The PDK used here is ASAP7 with modified .lib files: the timing, capacitance and power values were changed, while the .lef, .gds and wire RC files are unchanged. All results below are for the modified .lib, and differ from what the original PDK gives.

<file path="config.mk">
export PLATFORM = asap7
export DESIGN_NAME = det_event_logger
export DESIGN_NICKNAME = d
export VERILOG_FILES = /design/src/rtl/det_event_logger_pkg.sv /design/src/rtl/det_event_logger_evt_fifo.sv /design/src/rtl/det_event_logger.sv
export SDC_FILE = /design/constraint.sdc
export NUM_CORES = 1
export LEC_CHECK = 0
export BUFFER_PORTS_ARGS = -buffer_cell BUFx3_ASAP7_75t_R
export CORE_ASPECT_RATIO = 0.7
export CORE_MARGIN = 1.5
export CORE_UTILIZATION = 60
export CORNER = TC
export DETAILED_ROUTE_END_ITERATION = 8
export GPL_TIMING_DRIVEN = 0
export PLACE_DENSITY_LB_ADDON = 0.2
export SETUP_SLACK_MARGIN = 15.0
export SLEW_MARGIN = 20
export SYNTH_ARGS = -nofsm -noshare
export SYNTH_HDL_FRONTEND = slang
export SYNTH_SLANG_ARGS = --single-unit
export TC_NLDM_LIB_FILES = /design/modified/asap7sc7p5t_AO_RVT_TT_nldm_211120.lib /design/modified/asap7sc7p5t_INVBUF_RVT_TT_nldm_220122.lib /design/modified/asap7sc7p5t_OA_RVT_TT_nldm_211120.lib /design/modified/asap7sc7p5t_SIMPLE_RVT_TT_nldm_211120.lib /design/modified/asap7sc7p5t_SEQ_RVT_TT_nldm_220123.lib
</file>
<file path="constraint.sdc">
# times in ps, capacitances in fF
create_clock -name clock_i -period 835 [get_ports clock_i]
set_input_delay 167 -clock clock_i [delete_from_list [all_inputs] [get_ports clock_i]]
set_output_delay 167 -clock clock_i [all_outputs]
set_load 3 [all_outputs]
</file>
<file path="src/rtl/det_event_logger_pkg.sv">
// Shared constants and types for the detection event logger.
// Holds the default FIFO depth and timestamp width used by det_event_logger
// and evt_fifo, plus the pointer type that matches the default depth
// (one extra MSB beyond the index bits to tell full from empty).
package det_event_logger_pkg;

    localparam int unsigned DET_LOG_DEPTH = 4;
    localparam int unsigned DET_LOG_TS_W  = 16;
    localparam int unsigned DET_LOG_PTR_W = $clog2(DET_LOG_DEPTH) + 1;

    typedef logic [DET_LOG_PTR_W-1:0] det_ptr_t;

endpackage

</file>
<file path="src/rtl/det_event_logger_evt_fifo.sv">
// evt_fifo: small timestamp FIFO for the detection event logger.
// Pointers carry one wrap bit above the index, so equal pointers mean empty
// and pointers differing only in the MSB mean full. The head entry is kept
// in a register so the consumer sees stable data with no read-port timing.
// A push and a pop in the same cycle are both accepted even when full.
module evt_fifo
    import det_event_logger_pkg::*;
#(
    parameter int unsigned DEPTH = DET_LOG_DEPTH,
    parameter int unsigned W     = DET_LOG_TS_W
) (
    input  logic         clock_i,
    input  logic         areset_ni,
    input  logic         clear,
    input  logic         push,
    input  logic         pop,
    input  logic [W-1:0] push_data,
    output logic         full,
    output logic         empty,
    output logic [W-1:0] head_data
);

    localparam int unsigned AW = $clog2(DEPTH);

    logic [AW:0]  wr_ptr;
    logic [AW:0]  rd_ptr;
    logic [AW:0]  wr_ptr_nxt;
    logic [AW:0]  rd_ptr_nxt;
    logic [W-1:0] mem [DEPTH];
    logic         do_push;
    logic         do_pop;
    logic         empty_nxt;
    logic         push_to_head;

    assign empty = (wr_ptr == rd_ptr);
    assign full  = (wr_ptr[AW] != rd_ptr[AW]) && (wr_ptr[AW-1:0] == rd_ptr[AW-1:0]);

    // A pop frees a slot in the same cycle, so a full FIFO can still take a push.
    assign do_pop  = pop && !empty;
    assign do_push = push && (!full || do_pop);

    assign wr_ptr_nxt   = do_push ? wr_ptr + (AW+1)'(1) : wr_ptr;
    assign rd_ptr_nxt   = do_pop  ? rd_ptr + (AW+1)'(1) : rd_ptr;
    assign empty_nxt    = (wr_ptr_nxt == rd_ptr_nxt);
    assign push_to_head = do_push && (wr_ptr[AW-1:0] == rd_ptr_nxt[AW-1:0]);

    // Pointer registers; a clear empties the FIFO without touching storage.
    always_ff @(posedge clock_i or negedge areset_ni) begin
        if (!areset_ni) begin
            wr_ptr <= '0;
            rd_ptr <= '0;
        end else if (clear) begin
            wr_ptr <= '0;
            rd_ptr <= '0;
        end else begin
            wr_ptr <= wr_ptr_nxt;
            rd_ptr <= rd_ptr_nxt;
        end
    end

    // Storage array; contents are don't-care until a pointer covers them.
    always_ff @(posedge clock_i) begin
        if (do_push && !clear) begin
            mem[wr_ptr[AW-1:0]] <= push_data;
        end
    end

    // Registered head: bypass the incoming word when it lands at the next read slot.
    always_ff @(posedge clock_i or negedge areset_ni) begin
        if (!areset_ni) begin
            head_data <= '0;
        end else if (clear || empty_nxt) begin
            head_data <= '0;
        end else if (push_to_head) begin
            head_data <= push_data;
        end else begin
            head_data <= mem[rd_ptr_nxt[AW-1:0]];
        end
    end

endmodule

</file>
<file path="src/rtl/det_event_logger.sv">
// det_event_logger: timestamps detection pulses and queues them for a consumer.
// A free-running timestamp is captured into evt_fifo on every det_i pulse.
// Drops on a full FIFO raise a sticky overflow flag; det_cnt_o counts every
// detection (kept or dropped) and saturates. clear_i flushes everything and
// wins over a simultaneous detection or pop.
// Optional feature: define DET_LOG_OVF_CNT_EN to add ovf_cnt_o, a saturating
// count of dropped detections.
module det_event_logger
    import det_event_logger_pkg::*;
#(
    parameter int unsigned DEPTH = DET_LOG_DEPTH,
    parameter int unsigned TS_W  = DET_LOG_TS_W
) (
    input  logic            clock_i,
    input  logic            areset_ni,
    input  logic            det_i,
    input  logic            clear_i,
    output logic            evt_valid_o,
    input  logic            evt_ready_i,
    output logic [TS_W-1:0] evt_ts_o,
    output logic [15:0]     det_cnt_o,
`ifdef DET_LOG_OVF_CNT_EN
    output logic            overflow_o,
    output logic [7:0]      ovf_cnt_o
`else
    output logic            overflow_o
`endif
);

    logic [TS_W-1:0] ts_q;
    logic            fifo_full;
    logic            fifo_empty;
    logic            pop;
    logic            drop;

    assign evt_valid_o = !fifo_empty;
    assign pop         = evt_valid_o && evt_ready_i;
    assign drop        = det_i && fifo_full && !pop;

    evt_fifo #(
        .DEPTH (DEPTH),
        .W     (TS_W)
    ) u_evt_fifo (
        .clock_i   (clock_i),
        .areset_ni (areset_ni),
        .clear     (clear_i),
        .push      (det_i),
        .pop       (pop),
        .push_data (ts_q),
        .full      (fifo_full),
        .empty     (fifo_empty),
        .head_data (evt_ts_o)
    );

    // Free-running timestamp, wraps naturally at 2^TS_W.
    always_ff @(posedge clock_i or negedge areset_ni) begin
        if (!areset_ni) begin
            ts_q <= '0;
        end else if (clear_i) begin
            ts_q <= '0;
        end else begin
            ts_q <= ts_q + TS_W'(1);
        end
    end

    // Total detection count, stops at all-ones.
    always_ff @(posedge clock_i or negedge areset_ni) begin
        if (!areset_ni) begin
            det_cnt_o <= '0;
        end else if (clear_i) begin
            det_cnt_o <= '0;
        end else if (det_i && (det_cnt_o != 16'hFFFF)) begin
            det_cnt_o <= det_cnt_o + 16'd1;
        end
    end

    // Sticky flag raised by any detection that found the FIFO full with no pop.
    always_ff @(posedge clock_i or negedge areset_ni) begin
        if (!areset_ni) begin
            overflow_o <= 1'b0;
        end else if (clear_i) begin
            overflow_o <= 1'b0;
        end else if (drop) begin
            overflow_o <= 1'b1;
        end
    end

`ifdef DET_LOG_OVF_CNT_EN
    // Dropped-detection count, stops at all-ones.
    always_ff @(posedge clock_i or negedge areset_ni) begin
        if (!areset_ni) begin
            ovf_cnt_o <= '0;
        end else if (clear_i) begin
            ovf_cnt_o <= '0;
        end else if (drop && (ovf_cnt_o != 8'hFF)) begin
            ovf_cnt_o <= ovf_cnt_o + 8'd1;
        end
    end
`endif

endmodule
</file>
<file path="asap7_excerpts/config.mk">
# Some lines of asap7/config.mk
# The design's config.mk overrides what is set with ?=.
export DONT_USE_CELLS          = *x1p*_ASAP7* *xp*_ASAP7*
export DONT_USE_CELLS          += SDF* ICG*
export MIN_ROUTING_LAYER       ?= M2
export MIN_CLK_ROUTING_LAYER   ?= M4
export MAX_ROUTING_LAYER       ?= M7
</file>
<file path="asap7_excerpts/tech.lef">
# Some lines of asap7/lef/asap7_tech_1x_201209.lef
LAYER M2
  TYPE ROUTING ;
  DIRECTION HORIZONTAL ;
  WIDTH 0.018 ;
  PITCH 0.045 0.036 ;
END M2
LAYER M3
  TYPE ROUTING ;
  DIRECTION VERTICAL ;
  PITCH 0.036 ;
  WIDTH 0.018 ;
END M3
LAYER M4
  TYPE ROUTING ;
  DIRECTION HORIZONTAL ;
  PITCH 0.048 ;
  WIDTH 0.024 ;
END M4
LAYER M5
  TYPE ROUTING ;
  DIRECTION VERTICAL ;
  PITCH 0.048 ;
  WIDTH 0.024 ;
END M5
LAYER M6
  TYPE ROUTING ;
  DIRECTION HORIZONTAL ;
  PITCH 0.064 ;
  WIDTH 0.032 ;
END M6
LAYER M7
  TYPE ROUTING ;
  DIRECTION VERTICAL ;
  PITCH 0.064 ;
  WIDTH 0.032 ;
  TYPE ROUTING ;
  DIRECTION VERTICAL ;
END M7
# Some lines of asap7/lef/asap7sc7p5t_28_R_1x_220121a.lef
SITE asap7sc7p5t
  CLASS CORE ;
  SIZE 0.054 BY 0.270 ;
END asap7sc7p5t
</file>
<file path="asap7_excerpts/setRC.tcl">
# Some lines of asap7/setRC.tcl
# kohm/um and fF/um, for estimates until the routed wires are extracted.
set_layer_rc -layer M2 -resistance 4.62311E-02 -capacitance 1.84542E-01
set_layer_rc -layer M3 -resistance 3.63251E-02 -capacitance 1.53955E-01
set_layer_rc -layer M4 -resistance 2.03083E-02 -capacitance 1.89434E-01
set_layer_rc -layer M5 -resistance 1.93005E-02 -capacitance 1.71593E-01
set_layer_rc -layer M6 -resistance 1.18619E-02 -capacitance 1.76146E-01
set_layer_rc -layer M7 -resistance 1.25311E-02 -capacitance 1.47030E-01
set_wire_rc -signal -resistance 3.23151E-02 -capacitance 1.73323E-01
set_wire_rc -clock -resistance 5.13971E-02 -capacitance 1.44549E-01
</file>
<file path="asap7_excerpts/modified/cells.lib">
/* modified .lib: these are not the original PDK's values */
/* An excerpt, not the whole library; the values are the modified ones that the flow read. It holds,
   for a selection of cell families, the type with the most instances after synthesis (run 1). Some
   cells of the worst setup path after layout (run 1) are included. Some of that path's arcs have
   their delay table, with only the index points near the path's slews and loads. Where several
   tables fit an arc's edges, the slowest sets its delay; tables that set no delay on this path are
   left out. The other tables are samples, cut to their first index points. All files have the units
   and conditions of the first. Other cells, attributes and tables are omitted. */
/* /design/modified/asap7sc7p5t_AO_RVT_TT_nldm_211120.lib (modified) */
library (asap7sc7p5t_AO_RVT_TT_nldm_211120) {
  delay_model : table_lookup;
  capacitive_load_unit (1,ff);
  leakage_power_unit : "1pW";
  time_unit : "1ps";
  voltage_unit : "1V";
  input_threshold_pct_fall : 50;
  input_threshold_pct_rise : 50;
  nom_voltage : 0.7;
  output_threshold_pct_fall : 50;
  output_threshold_pct_rise : 50;
  slew_lower_threshold_pct_fall : 10;
  slew_lower_threshold_pct_rise : 10;
  slew_upper_threshold_pct_fall : 90;
  slew_upper_threshold_pct_rise : 90;
  lu_table_template (delay_template_7x7_x1) {
    variable_1 : input_net_transition;
    variable_2 : total_output_net_capacitance;
  }
  power_lut_template (power_template_7x7_x1) {
    variable_1 : input_transition_time;
    variable_2 : total_output_net_capacitance;
  }
  cell (AOI21x1_ASAP7_75t_R) {
    area : 0.11664;
    leakage_power () {
      value : 62.2099;
    }
    pin (Y) {
      direction : output;
      function : "(!A1 * !B) + (!A2 * !B)";
      max_capacitance : 23.04;
      timing () {
        related_pin : "A1";
        timing_sense : negative_unate;
        timing_type : combinational;
        cell_rise (delay_template_7x7_x1) {
          index_1 ("5, 10, 20");
          index_2 ("0.36, 0.72, 1.44");
          values ( \
            "9.62207, 11.4215, 14.8791", \
            "11.0908, 12.8732, 16.3515", \
            "13.2822, 15.4279, 19.2932" \
          );
        }
      }
      internal_power () {
        related_pin : "B";
        when : "(!A1 * !A2)";
        rise_power (power_template_7x7_x1) {
          index_1 ("5, 10");
          index_2 ("0.36, 0.72, 1.44");
          values ( \
            "0.279023, 0.283364, 0.288662", \
            "0.272703, 0.278103, 0.282988" \
          );
        }
      }
    }
    pin (A1) {
      direction : input;
      capacitance : 1.25715;
      rise_capacitance : 1.24168;
      fall_capacitance : 1.25715;
    }
    pin (A2) {
      direction : input;
      capacitance : 1.08852;
      rise_capacitance : 1.08852;
      fall_capacitance : 1.08759;
    }
    pin (B) {
      direction : input;
      capacitance : 1.28184;
      rise_capacitance : 1.28184;
      fall_capacitance : 1.27961;
    }
  }
}
/* /design/modified/asap7sc7p5t_INVBUF_RVT_TT_nldm_220122.lib (modified) */
library (asap7sc7p5t_INVBUF_RVT_TT_nldm_211120) {
  lu_table_template (delay_template_7x7_x1) {
    variable_1 : input_net_transition;
    variable_2 : total_output_net_capacitance;
  }
  cell (BUFx2_ASAP7_75t_R) {
    area : 0.0729;
    leakage_power () {
      value : 65.4845;
    }
    pin (Y) {
      direction : output;
      function : "A";
      max_capacitance : 92.16;
      timing () {
        related_pin : "A";
        timing_sense : positive_unate;
        timing_type : combinational;
        cell_rise (delay_template_7x7_x1) {
          index_1 ("5, 10");
          index_2 ("1.44, 2.88");
          values ( \
            "24.5089, 29.3074", \
            "27.0816, 31.7793" \
          );
        }
      }
    }
    pin (A) {
      direction : input;
      capacitance : 0.614421;
      rise_capacitance : 0.614421;
      fall_capacitance : 0.614364;
    }
  }
  cell (INVx1_ASAP7_75t_R) {
    area : 0.04374;
    leakage_power () {
      value : 34.788;
    }
    pin (Y) {
      direction : output;
      function : "!A";
      max_capacitance : 46.08;
      timing () {
        related_pin : "A";
        timing_sense : negative_unate;
        timing_type : combinational;
        cell_rise (delay_template_7x7_x1) {
          index_1 ("5, 10");
          index_2 ("0.72, 1.44, 2.88");
          values ( \
            "9.80815, 13.9746, 22.1172", \
            "12.3531, 16.4946, 24.5843" \
          );
        }
      }
    }
    pin (A) {
      direction : input;
      capacitance : 0.588932;
      rise_capacitance : 0.588932;
      fall_capacitance : 0.588665;
    }
  }
}
/* /design/modified/asap7sc7p5t_OA_RVT_TT_nldm_211120.lib (modified) */
library (asap7sc7p5t_OA_RVT_TT_nldm_211120) {
  lu_table_template (delay_template_7x7_x1) {
    variable_1 : input_net_transition;
    variable_2 : total_output_net_capacitance;
  }
  cell (OA21x2_ASAP7_75t_R) {
    area : 0.10206;
    leakage_power () {
      value : 99.5803;
    }
    pin (Y) {
      direction : output;
      function : "(A1 * B) + (A2 * B)";
      max_capacitance : 92.16;
      timing () {
        related_pin : "A1";
        timing_sense : positive_unate;
        timing_type : combinational;
        cell_rise (delay_template_7x7_x1) {
          index_1 ("5, 10");
          index_2 ("1.44, 2.88");
          values ( \
            "30.2903, 35.5863", \
            "32.4743, 37.7667" \
          );
        }
      }
    }
    pin (A1) {
      direction : input;
      capacitance : 0.665621;
      rise_capacitance : 0.656574;
      fall_capacitance : 0.665621;
    }
    pin (A2) {
      direction : input;
      capacitance : 0.701869;
      rise_capacitance : 0.700709;
      fall_capacitance : 0.701869;
    }
    pin (B) {
      direction : input;
      capacitance : 0.687185;
      rise_capacitance : 0.687185;
      fall_capacitance : 0.678133;
    }
  }
}
/* /design/modified/asap7sc7p5t_SIMPLE_RVT_TT_nldm_211120.lib (modified) */
library (asap7sc7p5t_SIMPLE_RVT_TT_nldm_211120) {
  lu_table_template (delay_template_7x7_x1) {
    variable_1 : input_net_transition;
    variable_2 : total_output_net_capacitance;
  }
  power_lut_template (power_template_7x7_x1) {
    variable_1 : input_transition_time;
    variable_2 : total_output_net_capacitance;
  }
  cell (AND2x2_ASAP7_75t_R) {
    area : 0.08748;
    leakage_power () {
      value : 89.8716;
    }
    pin (Y) {
      direction : output;
      function : "(A * B)";
      max_capacitance : 92.16;
    }
    pin (A) {
      direction : input;
      capacitance : 0.695989;
      rise_capacitance : 0.695989;
      fall_capacitance : 0.676948;
    }
    pin (B) {
      direction : input;
      capacitance : 0.757904;
      rise_capacitance : 0.757476;
      fall_capacitance : 0.757904;
    }
  }
  cell (AND2x4_ASAP7_75t_R) {
    area : 0.1458;
    pin (Y) {
      direction : output;
      function : "(A * B)";
      max_capacitance : 184.32;
      timing () {
        related_pin : "B";
        timing_sense : positive_unate;
        timing_type : combinational;
        cell_rise (delay_template_7x7_x1) {
          index_1 ("5, 10, 20, 40");
          index_2 ("2.88, 5.76");
          values ( \
            "29.1339, 34.7384", \
            "31.4791, 37.0642", \
            "36.4683, 42.0392", \
            "44.1053, 49.8156" \
          );
        }
      }
    }
    pin (A) {
      direction : input;
      capacitance : 1.47286;
      rise_capacitance : 1.47286;
      fall_capacitance : 1.4402;
    }
    pin (B) {
      direction : input;
      capacitance : 1.42044;
      rise_capacitance : 1.41905;
      fall_capacitance : 1.42044;
    }
  }
  cell (NAND2x1_ASAP7_75t_R) {
    area : 0.08748;
    leakage_power () {
      value : 47.4425;
    }
    pin (Y) {
      direction : output;
      function : "(!A) + (!B)";
      max_capacitance : 46.08;
      timing () {
        related_pin : "A";
        timing_sense : negative_unate;
        timing_type : combinational;
        cell_rise (delay_template_7x7_x1) {
          index_1 ("5, 10, 20");
          index_2 ("0.72, 1.44, 2.88");
          values ( \
            "18.7826, 24.1478, 34.6123", \
            "21.8874, 27.4287, 37.8583", \
            "28.5088, 33.9456, 44.5045" \
          );
        }
      }
    }
    pin (A) {
      direction : input;
      capacitance : 0.940674;
      rise_capacitance : 0.940674;
      fall_capacitance : 0.906272;
    }
    pin (B) {
      direction : input;
      capacitance : 0.940814;
      rise_capacitance : 0.939401;
      fall_capacitance : 0.940814;
    }
  }
  cell (NOR2x1_ASAP7_75t_R) {
    area : 0.08748;
    leakage_power () {
      value : 56.6233;
    }
    pin (Y) {
      direction : output;
      function : "(!A * !B)";
      max_capacitance : 46.08;
      timing () {
        related_pin : "A";
        timing_sense : negative_unate;
        timing_type : combinational;
        cell_rise (delay_template_7x7_x1) {
          index_1 ("5, 10");
          index_2 ("0.72, 1.44, 2.88");
          values ( \
            "17.5677, 22.8784, 33.3405", \
            "20.4138, 25.7664, 36.2829" \
          );
        }
      }
    }
    pin (A) {
      direction : input;
      capacitance : 0.981333;
      rise_capacitance : 0.944468;
      fall_capacitance : 0.981333;
    }
    pin (B) {
      direction : input;
      capacitance : 0.996836;
      rise_capacitance : 0.996836;
      fall_capacitance : 0.994416;
    }
  }
  cell (OR3x1_ASAP7_75t_R) {
    area : 0.08748;
    leakage_power () {
      value : 62.2355;
    }
    pin (Y) {
      direction : output;
      function : "(A) + (B) + (C)";
      max_capacitance : 46.08;
      timing () {
        related_pin : "C";
        timing_sense : positive_unate;
        timing_type : combinational;
        cell_fall (delay_template_7x7_x1) {
          index_1 ("40, 80");
          index_2 ("1.44, 2.88, 5.76");
          values ( \
            "74.2618, 85.7773, 105.593", \
            "84.7507, 96.6662, 116.826" \
          );
        }
      }
      internal_power () {
        related_pin : "C";
        rise_power (power_template_7x7_x1) {
          index_1 ("5, 10, 20");
          index_2 ("0.72, 1.44");
          values ( \
            "0.102394, 0.106678", \
            "0.098619, 0.102823", \
            "0.0946895, 0.0979771" \
          );
        }
      }
    }
    pin (A) {
      direction : input;
      capacitance : 0.67432;
      rise_capacitance : 0.67432;
      fall_capacitance : 0.67193;
    }
    pin (B) {
      direction : input;
      capacitance : 0.630491;
      rise_capacitance : 0.617587;
      fall_capacitance : 0.630491;
    }
    pin (C) {
      direction : input;
      capacitance : 0.630817;
      rise_capacitance : 0.616709;
      fall_capacitance : 0.630817;
    }
  }
  cell (OR3x2_ASAP7_75t_R) {
    area : 0.10206;
    pin (Y) {
      direction : output;
      function : "(A) + (B) + (C)";
      max_capacitance : 92.16;
      timing () {
        related_pin : "C";
        timing_sense : positive_unate;
        timing_type : combinational;
        cell_fall (delay_template_7x7_x1) {
          index_1 ("20, 40, 80, 160");
          index_2 ("5.76, 11.52");
          values ( \
            "94.5273, 115.872", \
            "101.987, 123.218", \
            "114.339, 136.038", \
            "133.181, 155.503" \
          );
        }
      }
    }
    pin (A) {
      direction : input;
      capacitance : 0.674264;
      rise_capacitance : 0.674264;
      fall_capacitance : 0.673417;
    }
    pin (B) {
      direction : input;
      capacitance : 0.628268;
      rise_capacitance : 0.615305;
      fall_capacitance : 0.628268;
    }
    pin (C) {
      direction : input;
      capacitance : 0.661736;
      rise_capacitance : 0.64854;
      fall_capacitance : 0.661736;
    }
  }
  cell (OR4x2_ASAP7_75t_R) {
    area : 0.11664;
    pin (Y) {
      direction : output;
      function : "(A) + (B) + (C) + (D)";
      max_capacitance : 92.16;
      timing () {
        related_pin : "D";
        timing_sense : positive_unate;
        timing_type : combinational;
        cell_fall (delay_template_7x7_x1) {
          index_1 ("40, 80, 160");
          index_2 ("1.44, 2.88, 5.76, 11.52");
          values ( \
            "99.7978, 108.896, 123.177, 146.378", \
            "110.59, 119.86, 134.384, 157.56", \
            "125.973, 135.601, 150.673, 174.593" \
          );
        }
      }
    }
    pin (A) {
      direction : input;
      capacitance : 0.677447;
      rise_capacitance : 0.677447;
      fall_capacitance : 0.67629;
    }
    pin (B) {
      direction : input;
      capacitance : 0.628798;
      rise_capacitance : 0.615438;
      fall_capacitance : 0.628798;
    }
    pin (C) {
      direction : input;
      capacitance : 0.625089;
      rise_capacitance : 0.612117;
      fall_capacitance : 0.625089;
    }
    pin (D) {
      direction : input;
      capacitance : 0.644941;
      rise_capacitance : 0.630916;
      fall_capacitance : 0.644941;
    }
  }
  cell (TIEHIx1_ASAP7_75t_R) {
    area : 0.04374;
    leakage_power () {
      value : 0.5261;
    }
    pin (H) {
      direction : output;
      function : "1";
    }
  }
  cell (XNOR2x2_ASAP7_75t_R) {
    area : 0.16038;
    leakage_power () {
      value : 231.806;
    }
    pin (Y) {
      direction : output;
      function : "(A * B) + (!A * !B)";
      max_capacitance : 92.16;
    }
    pin (A) {
      direction : input;
      capacitance : 1.41035;
      rise_capacitance : 1.40417;
      fall_capacitance : 1.41035;
    }
    pin (B) {
      direction : input;
      capacitance : 1.3635;
      rise_capacitance : 1.3635;
      fall_capacitance : 1.21187;
    }
  }
  cell (XOR2x2_ASAP7_75t_R) {
    area : 0.16038;
    pin (Y) {
      direction : output;
      function : "(A * !B) + (!A * B)";
      max_capacitance : 92.16;
      timing () {
        related_pin : "B";
        timing_sense : negative_unate;
        timing_type : combinational;
        when : "A";
        cell_rise (delay_template_7x7_x1) {
          index_1 ("20, 40, 80, 160");
          index_2 ("1.44, 2.88");
          values ( \
            "44.1551, 48.5895", \
            "51.0304, 55.5418", \
            "60.8419, 65.2738", \
            "74.8171, 79.2798" \
          );
        }
      }
    }
    pin (A) {
      direction : input;
      capacitance : 1.33521;
      rise_capacitance : 1.21676;
      fall_capacitance : 1.33521;
    }
    pin (B) {
      direction : input;
      capacitance : 1.40944;
      rise_capacitance : 1.40944;
      fall_capacitance : 1.39829;
    }
  }
}
/* /design/modified/asap7sc7p5t_SEQ_RVT_TT_nldm_220123.lib (modified) */
library (asap7sc7p5t_SEQ_RVT_TT_nldm_220123) {
  lu_table_template (delay_template_7x7) {
    variable_1 : input_net_transition;
    variable_2 : total_output_net_capacitance;
  }
  power_lut_template (passive_power_template_7x1) {
    variable_1 : input_transition_time;
  }
  cell (DFFASRHQNx1_ASAP7_75t_R) {
    area : 0.37908;
    pin (QN) {
      direction : output;
      function : "IQN";
      max_capacitance : 46.08;
      timing () {
        related_pin : "CLK";
        timing_sense : non_unate;
        timing_type : rising_edge;
        cell_fall (delay_template_7x7) {
          index_1 ("10, 20, 40, 80");
          index_2 ("2.88, 5.76, 11.52");
          values ( \
            "99.2814, 118.619, 149.751", \
            "104.121, 123.462, 154.597", \
            "112.282, 131.63, 162.786", \
            "124.12, 143.473, 174.635" \
          );
        }
      }
    }
    pin (CLK) {
      direction : input;
      capacitance : 0.541592;
      rise_capacitance : 0.541592;
      fall_capacitance : 0.539482;
    }
    pin (D) {
      direction : input;
      capacitance : 0.657164;
      rise_capacitance : 0.657164;
      fall_capacitance : 0.653743;
    }
    pin (RESETN) {
      direction : input;
      capacitance : 0.865554;
      rise_capacitance : 0.865554;
      fall_capacitance : 0.862669;
    }
    pin (SETN) {
      direction : input;
      capacitance : 1.26296;
      rise_capacitance : 1.26037;
      fall_capacitance : 1.26296;
    }
    ff (IQN,IQNN) {
      clear : "!SETN";
      clocked_on : "CLK";
      next_state : "!D";
      preset : "!RESETN";
    }
  }
  cell (DFFHQNx1_ASAP7_75t_R) {
    area : 0.2916;
    leakage_power () {
      value : 128.653;
    }
    pin (QN) {
      direction : output;
      function : "IQN";
      max_capacitance : 46.08;
    }
    pin (CLK) {
      direction : input;
      capacitance : 0.555441;
      rise_capacitance : 0.555126;
      fall_capacitance : 0.555441;
      internal_power () {
        when : "(!D * !QN)";
        fall_power (passive_power_template_7x1) {
          index_1 ("5, 10, 20");
          values ( \
            "0.659913, 0.655966, 0.649182" \
          );
        }
      }
    }
    pin (D) {
      direction : input;
      capacitance : 0.653822;
      rise_capacitance : 0.653822;
      fall_capacitance : 0.650176;
    }
    ff (IQN,IQNN) {
      clocked_on : "CLK";
      next_state : "!D";
    }
  }
}
</file>
(results with the modified .lib)
* The excerpt's cells in the synthesized netlist (run 1)
** Instances and area
- OR3x1 :: count 95, area 8.311 sq um
- AND2x2 :: count 71, area 6.211 sq um
- AOI21x1 :: count 65, area 7.582 sq um
- DFFHQNx1 :: count 64, area 18.662 sq um
- DFFASRHQNx1 :: count 55, area 20.849 sq um
- BUFx2 :: count 51, area 3.718 sq um
- INVx1 :: count 40, area 1.750 sq um
- NOR2x1 :: count 19, area 1.662 sq um
- OA21x2 :: count 18, area 1.837 sq um
- NAND2x1 :: count 17, area 1.487 sq um
- XNOR2x2 :: count 12, area 1.925 sq um
- XOR2x2 :: count 10, area 1.604 sq um
- AND2x4 :: count 1, area 0.146 sq um
- OR4x2 :: count 1, area 0.117 sq um
- OR3x2 :: count 1, area 0.102 sq um
- TIEHIx1 :: count 1, area 0.044 sq um
- other types (16) :: count 128, area 13.253 sq um
- total :: count 649, area 89.259 sq um

* Slew, load and delay along the final worst setup path (run 1)
Loads are pin plus wire capacitance. Wire resistance can move a delay away from a plain table lookup.
** Start of the path
- Path kind :: reg2reg
- Clock arrival at the launching flip-flop :: 133.5 ps
** Arc by arc
- DFFASRHQNx1 :: timing arc CLK to QN, transitions rise to fall, input wire delay 0.0 ps, input transition 23.1 ps, load 6.35 fF, cell delay 127.6 ps, output arrival 261.1 ps
- OR4x1 :: timing arc C to Y, transitions fall to fall, input wire delay 0.3 ps, input transition 89.0 ps, load 2.83 fF, cell delay 117.1 ps, output arrival 378.5 ps
- OR4x2 :: timing arc D to Y, transitions fall to fall, input wire delay 0.8 ps, input transition 58.7 ps, load 4.34 fF, cell delay 121.2 ps, output arrival 500.4 ps
- OR3x2 :: timing arc C to Y, transitions fall to fall, input wire delay 0.3 ps, input transition 58.0 ps, load 6.29 fF, cell delay 108.8 ps, output arrival 609.5 ps
- OR5x1 :: timing arc B to Y, transitions fall to fall, input wire delay 1.7 ps, input transition 65.0 ps, load 2.43 fF, cell delay 120.4 ps, output arrival 731.6 ps
- OR3x1 :: timing arc C to Y, transitions fall to fall, input wire delay 0.2 ps, input transition 58.5 ps, load 2.42 fF, cell delay 87.0 ps, output arrival 818.7 ps
- XOR2x2 :: timing arc B to Y, transitions fall to rise, input wire delay 0.2 ps, input transition 47.3 ps, load 1.50 fF, cell delay 53.0 ps, output arrival 871.9 ps
- AND2x4 :: timing arc B to Y, transitions rise to rise, input wire delay 0.1 ps, input transition 17.1 ps, load 0.78 fF, cell delay 31.0 ps, output arrival 903.0 ps
** End of the path
- Arrival time :: 903.0 ps
- Required time :: 942.5 ps
- Setup slack :: 39.5 ps

(results with the modified .lib)
==> qor.yml, run 1 <==
run_status:
  status: "finished, final reports clean"
cts:
  cts_resized: 0
  hold_buffers: 0
  cts_root_buffer: "BUFx4"
  clkSinkCount: 119
  cts-htree-levels: 4
  cts_tree: "built"
  cts_buffers: 17
  clk_pin_slew_ps: 23
  clock_path_buffers: 2
  worstSkewPairLatency_ps: 134
global_routing:
  m2_usage_pct: 24.19
  grt_max_degree: 24
  use_m4_pct: 3.233
  grt-ovfl-total: 0
  grt_pass1_vias: 5940
  grt_pass1_wl_um: 2981
  gr-usage-m3_pct: 19.77
  top_usage_layer: "M2"
  track_usage_pct: 10.16
power_and_ir_drop:
  irDropWorstVdd_mv: 1.995
  leakage_nw: 50.77
  power_density_nw_per_um2: 5698
  finalPower_w: 0.0005825
drt:
  drc: 0
  m4WireLength_um: 258
  wl_um: 1904
  wl_m2_um: 678
  vias: 6553
  drt_first_pass_iters: 4
  wl_per_cell_um: 2.240
  ant_nets: 0
  routed_via_density: 7.709
  drtIter0Drc: 176
  wl_m3_um: 930
sta:
  finalHoldViolations: 0
  setup_viol: 0
  slew_viol_final: 0
  fmax_mhz: 1257
  tightest_slew_ps: 180.9
  min_period_ps: 795.5
  setup_tns_ps: 0
  period_share_pct: 95.27
  rsz0062_at_grt: "no"
  skew_ps: 7.963
  slew_headroom_pct: 43.47
hold_path:
  hp-class: "input pin to async pin"
placed_design:
  portBuffers: 36
  place_congestion: 0.5718
  hpwl_um: 1365
floorplanning:
  rows: 37
  io_pins: 39
  dieArea_um2: 232.1
  coreArea_um2: 145.1
  initial_utilization_pct: 61.51
  die_w_um: 17.58
  die_y_um: 13.21
critical_path:
  cp-start-kind: "register"
  crit_path_top_delay_cell: "DFFASRHQNx1"
  timing.critical_path.buf_inv: 0
  crit_path_start: "ts_q[3]"
  crit_fanout: 7
  path_class: "register to register"
  path_cells: "OR4x1 -> OR4x2 -> OR3x2 -> OR5x1 -> OR3x1 -> XOR2x2 -> AND2x4"
  arrival_ps: 903
  r2r-start: "ts_q[3]"
  max_stage_delay_ps: 128
  end_kind: "register"
  critPathTopFamily: "simple AND/OR/NAND/NOR gates"
  required_ps: 943
final_layout:
  nNetsFinal: 768
  mostFrequentLayoutCells: "OR3x1 (95), AND2x2 (71), AOI21x1 (65)"
  final_common_cell: "OR3x1"
  diodes: 0
  drive_above_1_share_pct: 32.86
  area_growth_pct: 14.52
  nFillCells: 722
synthesis:
  synth_top_area_cell: "DFFASRHQNx1"
  synth-seq-area-share_pct: 44.27
  syn_inst: 649
  synth_top_area_share_pct: 23.36
  ys_seq_elements: 119
  ys_top_cells_by_area: "DFFASRHQNx1 (23%), DFFHQNx1 (21%), OR3x1 (9.3%)"
  yosys_warnings: 1
  synth_area_um2: 89.26
  synth.distinct_cells: 32
  synth.avg_cell_area_um2: 0.1375
flow_run:
  cap_violations: 0
==> final timing paths <==
| check | endpoint | slack, ps | cells after the start |
|---|---|---|---|
| min in group clock_i | det_cnt_o[15] | 68 | 2 |
| worst min register to register | u_evt_fifo.mem[1][11] | 76 | 1 |
| worst max register to register | ts_q[15] | 39 | 7 |
| worst min-delay path | ts_q[8] | 26 | 1 |
| max in group asynchronous | det_cnt_o[2] | 702 | 2 |
| worst max-delay path | ts_q[15] | 39 | 7 |
==> registers in the layout (all words and copies together), names as in the netlist <==
name and cells:
det_cnt_o 16, u_evt_fifo.head_data 16, u_evt_fifo.rd_ptr 3, ts_q 16, u_evt_fifo.wr_ptr 3, u_evt_fifo.mem 64, overflow_o 1
==> cell usage after synthesis (all sizes together) <==
master / number
AND2: 72
AND3: 39
AND4: 18
AO21: 6
AO31: 1
AO32: 15
AOI21: 65
AOI211: 1
AOI22: 1
BUF: 54
DFFASRHQN: 55
DFFHQN: 64
INV: 40
NAND2: 17
NOR2: 19
NOR3: 1
OA21: 18
OA211: 6
OA22: 1
OAI21: 14
OR2: 8
OR3: 96
OR4: 13
OR5: 2
TIEHI: 1
XNOR2: 12
XOR2: 10
==> report_power, final <==
group          total [W]  leakage, nW  internal (W)  switching, W
clock           0.000154         3.16     0.0000742     0.0000800
sequential      0.000268         12.7      0.000233     0.0000350
combinational   0.000160         34.9     0.0000742     0.0000856
total           0.000582         50.8      0.000382      0.000201
==> per-layer routing <==
layer	vias up	part of all wire (%)
M1	2408	-
M2	3608	36
M3	482	49
M4	55	14
M5	0	1.9
M6	0	0
M7	-	0
==> final cells by class <==
cell class	instances	area, um2	area share [%]
inverters	40	1.750	1.712
clock inverters	14	1.006	0.9842
clock buffers	18	3.441	3.366
well taps	74	2.158	2.111
multi-input cells	435	43.86	42.90
plain buffers	54	4.097	4.008
tie cells	55	2.406	2.353
flip-flops and latches	119	39.51	38.65
repair buffers	41	3.995	3.908
==> logic make-up (layout without fill, tap and decap cells) <==
family / after synthesis / in the layout / synth area share (%)
and+or+nand+nor: 285 / 285 / 28.68
AOI/OAI and AO/OA: 128 / 128 / 16.50
DFF: 119 / 119 / 44.27
buffers and inverters: 94 / 167 / 6.550
xor gates and xnor gates: 22 / 22 / 3.953
other: 1 / 55 / 0.04900
==> through the flow <==
stage               util, %  worst slack, ps  cells  instance area, um2  hold slack [ps]
global placement      66.79           -2.920    813               96.93            76.23
floorplan                 -            48.91    703               91.62            74.63
detailed placement    67.20           -6.529    815               97.51            77.02
CTS                   70.32            19.07    848               102.0            24.12
finish                70.44            39.47    850               102.2            25.56
global route          70.44            28.84    850               102.2            19.09
==> worst reg2reg max path, stage delays in order (launching register included) <==
cell,delay (ps)
DFFASRHQNx1,128
OR4x1,117
OR4x2,122
OR3x2,109
OR5x1,122
OR3x1,87
XOR2x2,53
AND2x4,31
==> timing repair <==
item | CTS | global route
pin swaps | 1 | 1
setup buffers | 1 | 2
setup endpoints to repair | 1 | 1
Note: power is estimated with default switching activity, not from simulation.
==> run 2, diff against run 1 <==
--- a/config.mk
+++ b/config.mk
@@ -8,7 +8,7 @@
 export BUFFER_PORTS_ARGS = -buffer_cell BUFx3_ASAP7_75t_R
 export CORE_ASPECT_RATIO = 0.7
 export CORE_MARGIN = 1.5
-export CORE_UTILIZATION = 60
+export CORE_UTILIZATION = 61
 export CORNER = TC
 export DETAILED_ROUTE_END_ITERATION = 8
 export GPL_TIMING_DRIVEN = 0
(results with the modified .lib)
==> qor.yml, run 2 (synthesis gave the netlist of run 1 again) <==
sta:
  tightest_slew_ps: 182.8  # +1.871 ps
  setup_tns_ps: 0  # unchanged
  slew_headroom_pct: 42.89  # -0.58 points
  period_share_pct: 96.88  # +1.6 points
  slew_viol_final: 0  # unchanged
  finalHoldViolations: 0  # unchanged
  fmax_mhz: 1236  # -1.7%
  setup_viol: 0  # unchanged
  min_period_ps: 809.0  # +13.43 ps
  rsz0062_at_grt: "no"
  skew_ps: 8.020  # +0.05722 ps
critical_path:
  crit_fanout: 7  # unchanged
  path_cells: "OR4x1 -> OR4x2 -> OR3x2 -> OR5x1 -> OR3x1 -> XOR2x2 -> AND2x4"
  crit_path_top_delay_cell: "OR5x1"
  regToRegSetupSlack_ps: 26  # -13 ps
  cp-start-kind: "register"
  path_class: "register to register"
  max_stage_delay_ps: 133  # +5 ps
  required_ps: 941  # about the same
  arrival_ps: 915  # +12 ps
  timing.critical_path.buf_inv: 0  # unchanged
  end_kind: "register"
  critPathTopFamily: "simple AND/OR/NAND/NOR gates"
power_and_ir_drop:
  leakage_nw: 51.42  # +1.3%
  power_density_nw_per_um2: 5851  # +2.7%
  irDropWorstVdd_mv: 2.230  # +12%
drt:
  drt_first_pass_iters: 5  # +1
  drtIter0Drc: 197  # +12%
  drc: 0  # unchanged
  ant_nets: 0  # unchanged
  wl_um: 1915  # +0.58%
  wl_per_cell_um: 2.250  # +0.46%
  vias: 6691  # +2.1%
  routed_via_density: 7.863  # +2.0%
placed_design:
  portBuffers: 36  # unchanged
  place_congestion: 0.5844  # +2.2%
  placed_cells: 815  # unchanged
  hpwl_um: 1332  # -2.4%
global_routing:
  track_usage_pct: 10.38  # +0.22 points
  grt_max_degree: 23  # -4.2%
  grt_pass1_vias: 6028  # +1.5%
  grt-ovfl-total: 0  # unchanged
  grt_pass1_wl_um: 3067  # +2.9%
cts:
  clk_pin_slew_ps: 23  # about the same
  worstSkewPairLatency_ps: 134  # about the same
  cts-htree-levels: 4  # unchanged
  cts_resized: 0  # unchanged
  cts_root_buffer: "BUFx4"
  clkSinkCount: 119  # unchanged
  cts_buffers: 17  # unchanged
  clock_path_buffers: 2  # unchanged
  cts_tree: "built"
final_layout:
  nNetsFinal: 769  # +0.13%
  final_util_pct: 71.59  # +1.1 points
  final_common_cell: "OR3x1"
  nFillCells: 712  # -1.4%
  area_growth_pct: 15.52
  mostFrequentLayoutCells: "OR3x1 (95), AND2x2 (71), AOI21x1 (65)"
  diodes: 0  # unchanged
  drive_above_1_share_pct: 32.82  # -0.042 points
  finalNonFillerCells: 851  # +0.12%
  largest_reg_flops: 64  # unchanged
floorplanning:
  io_pins: 39  # unchanged
  rows: 37  # unchanged
  die_w_um: 17.46  # -0.68%
  initial_utilization_pct: 61.97  # +0.46 points
  coreArea_um2: 144.0  # -0.74%
  dieArea_um2: 229.1  # -1.3%
  die_y_um: 13.12  # -0.64%
run_status:
  status: "finished, final reports clean"
hold_path:
  hp-class: "input pin to async pin"
flow_run:
  cap_violations: 0  # unchanged
-- run 2: worst reg2reg max path, stage delays in order, from the launching register on --
cell and delay [ps]:
DFFASRHQNx1 128, OR4x1 113, OR4x2 120, OR3x2 111, OR5x1 135, OR3x1 91, XOR2x2 54, AND2x4 31
-- run 2: worst paths after layout --
path	end	start	depth (start not counted)
min in group clock_i	det_cnt_o[15]	clear_i	2
max in group asynchronous	det_cnt_o[8]	areset_ni	2
setup reg to reg	ts_q[15]	ts_q[3]	7
hold reg to reg	u_evt_fifo.mem[1][7]	u_evt_fifo.mem[1][7]	1
setup / recovery	ts_q[15]	ts_q[3]	7
hold / removal	ts_q[6]	areset_ni	1
-- run 2: metal layers --
metal | routed length (um) | GRT usage, %
M7 | 0 | 0
M6 | 3 | 0
M5 | 39 | 2.403
M4 | 249 | 3.267
M3 | 922 | 19.93
M2 | 700 | 25.24
-- run 2: through the flow --
| stage | hold WS [ps] | total power (W) | setup WS (ps) | area (um2) |
|---|---|---|---|---|
| floorplan | 74.63 | 0.0004020 | 48.91 | 91.62 |
| global placement | 76.24 | 0.0004282 | -4.528 | 96.93 |
| detailed placement | 77.23 | 0.0004331 | -11.43 | 97.45 |
| CTS | 27.07 | 0.0006018 | 16.39 | 102.8 |
| global route | 22.52 | 0.0006196 | 14.96 | 103.1 |
| finish | 28.76 | 0.0006033 | 26.03 | 103.1 |
-- run 2: timing repair --
action | CTS | global route
pin swaps | 2 | 1
hold buffers | 0 | 0
setup buffers | 1 | 3
setup endpoints to repair | 1 | 1
-- run 2: cell type report --
type	count	area [um2]	share of cell area [%]
Sequential cell	119	39.51	38.32
Inverter	40	1.750	1.697
Tap cell	74	2.158	2.093
Clock inverter	9	0.5978	0.5797
Multi-Input combinational cell	435	43.86	42.53
Clock buffer	23	4.709	4.567
Buffer	54	4.097	3.973
Timing Repair Buffer	42	4.024	3.903
Tie cell	55	2.406	2.333
-- run 2: where the power goes --
group          leakage (nW)  total (W)  switching, W  internal [W]
clock network          3.76   0.000175     0.0000796     0.0000950
registers              12.7   0.000269     0.0000354      0.000233
logic                  35.0   0.000160     0.0000857     0.0000741
total                  51.4   0.000603      0.000201      0.000403
==> run 3, diff against run 2 <==
--- a/config.mk
+++ b/config.mk
@@ -12,7 +12,7 @@
 export CORNER = TC
 export DETAILED_ROUTE_END_ITERATION = 8
 export GPL_TIMING_DRIVEN = 0
-export PLACE_DENSITY_LB_ADDON = 0.2
+export PLACE_DENSITY_LB_ADDON = 0.05
 export SETUP_SLACK_MARGIN = 15.0
 export SLEW_MARGIN = 20
 export SYNTH_ARGS = -nofsm -noshare
(results with the modified .lib)
==> qor.yml, run 3 (synthesis gave the netlist of run 1 again) <==
placed_design:
  portBuffers: 36  # unchanged
  placed_cell_area_um2: 97.45  # unchanged
  place_congestion: 0.5788  # -0.96%
  place_ws_ps: -8.793  # +2.641 ps
  hpwl_um: 1377  # +3.4%
final_layout:
  final_util_pct: 70.97  # -0.62 points
  nFillCells: 744  # +4.5%
  nNetsFinal: 769  # unchanged
  final_common_cell: "OR3x1"
  largest_reg_flops: 64  # unchanged
  diodes: 0  # unchanged
  area_growth_pct: 14.52
  drive_above_1_share_pct: 32.82  # unchanged
  final_area_um2: 102.2  # -0.86%
  mostFrequentLayoutCells: "OR3x1 (95), AND2x2 (71), AOI21x1 (65)"
global_routing:
  grt_pass1_wl_um: 3027  # -1.3%
  grt_max_degree: 24  # +4.3%
  track_usage_pct: 10.40  # +0.021 points
  grt_pass1_vias: 5837  # -3.2%
  grt-ovfl-total: 0  # unchanged
sta:
  period_share_pct: 96.43  # -0.46 points
  skew_ps: 7.553  # -0.4671 ps
  slew_headroom_pct: 42.24  # -0.65 points
  setup_viol: 0  # unchanged
  timing.hold.ws_ps: 26.13  # -2.629 ps
  finalHoldViolations: 0  # unchanged
  rsz0062_at_grt: "no"
  min_period_ps: 805.2  # -3.807 ps
  finalWorstSetupSlack_ps: 29.84  # +3.807 ps
  fmax_mhz: 1242  # +0.47%
  tightest_slew_ps: 184.8  # +2.075 ps
  slew_viol_final: 0  # unchanged
critical_path:
  end_kind: "register"
  cp-start-kind: "register"
  crit_fanout: 7  # unchanged
  reg2reg_depth: 7  # unchanged
  path_class: "register to register"
  r2r_end: "ts_q[15]"
  r2r-start: "ts_q[3]"
  arrival_ps: 913  # -2 ps
  required_ps: 943  # +2 ps
  regToRegSetupSlack_ps: 30  # +4 ps
floorplanning:
  dieArea_um2: 229.1  # unchanged
  initial_utilization_pct: 61.97  # unchanged
  die_y_um: 13.12  # unchanged
  die_w_um: 17.46  # unchanged
  io_pins: 39  # unchanged
  coreArea_um2: 144.0  # unchanged
  rows: 37  # unchanged
cts:
  cts_tree: "built"
  cts-htree-levels: 4  # unchanged
  clkSinkCount: 119  # unchanged
  hold_buffers: 0  # unchanged
  clock_path_buffers: 2  # unchanged
  clk_pin_slew_ps: 23  # about the same
  cts_buffers: 17  # unchanged
  worstSkewPairLatency_ps: 135  # about the same
  cts_root_buffer: "BUFx4"
power_and_ir_drop:
  power_density_nw_per_um2: 5701  # -2.6%
  finalPower_w: 0.0005827  # -3.4%
  irDropWorstVdd_mv: 1.977  # -11%
  leakage_nw: 50.80  # -1.2%
drt:
  wl_per_cell_um: 2.283  # +1.5%
  wl_m2_um: 703  # +0.43%
  wl_m3_um: 917  # -0.54%
  vias: 6560  # -2.0%
  drtIter0Drc: 153  # -22%
  drc: 0  # unchanged
  drt_first_pass_iters: 4  # -1
  ant_nets: 0  # unchanged
  m4WireLength_um: 280  # +12%
  routed_via_density: 7.709  # -2.0%
  wl_um: 1943  # +1.5%
flow_run:
  cap_violations: 0  # unchanged
hold_path:
  hp-class: "input pin to async pin"
run_status:
  status: "finished, final reports clean"
run 3: final cells by class:
type / instances / area [um2] / share of cell area, %
clock inverter: 15 / 1.050 / 1.027
inverter: 40 / 1.750 / 1.712
multi-input combinational: 435 / 43.86 / 42.90
tie: 55 / 2.406 / 2.353
timing repair buffer: 42 / 4.024 / 3.937
buffer: 54 / 4.097 / 4.008
tap: 74 / 2.158 / 2.111
sequential: 119 / 39.51 / 38.65
clock buffer: 17 / 3.368 / 3.295
run 3: worst max-delay path by stage:
stage                     cells after the start    start        to  slack (ps)
after global routing                          7  ts_q[3]  ts_q[15]          12
after detailed placement                      7  ts_q[3]  ts_q[15]          -9
after global placement                        7  ts_q[3]  ts_q[15]          -7
final                                         7  ts_q[3]  ts_q[15]          30
after floorplan                               8  ts_q[0]  ts_q[15]          49
after CTS                                     7  ts_q[3]  ts_q[15]          17
run 3: critical path, stage by stage, from the launching register on:
cell         delay [ps]
DFFASRHQNx1         125
OR4x1               113
OR4x2               123
OR3x2               111
OR5x1               129
OR3x1                90
XOR2x2               53
AND2x4               31
run 3: what timing repair did:
action | 4_1_cts | 5_1_grt
setup buffers | 1 | 3
pin swaps | 1 | 1
setup endpoints to repair | 1 | 1
endpoints found under the hold margin | 0 | 0
gates resized for setup | 0 | 0
run 3: routing by layer:
layer  share of wire, %  GRT usage, %
M4                   14         3.728
M6                    0             0
M5                  2.1         1.967
M2                   36         25.66
M3                   47         19.67
M7                    0             0
run 3: power by group:
part	leakage [nW]	total, W	switching (W)	internal, W
sequential	12.7	0.000269	0.0000352	0.000233
combinational	35.0	0.000160	0.0000863	0.0000742
clock	3.15	0.000154	0.0000802	0.0000735
total	50.8	0.000583	0.000202	0.000381
run 3: metrics by stage:
stage                     std cells  setup TNS [ps]
after floorplan                 703               0
after global placement          813          -6.755
after detailed placement        815          -8.793
after CTS                       848               0
after global routing            851               0
final                           851               0
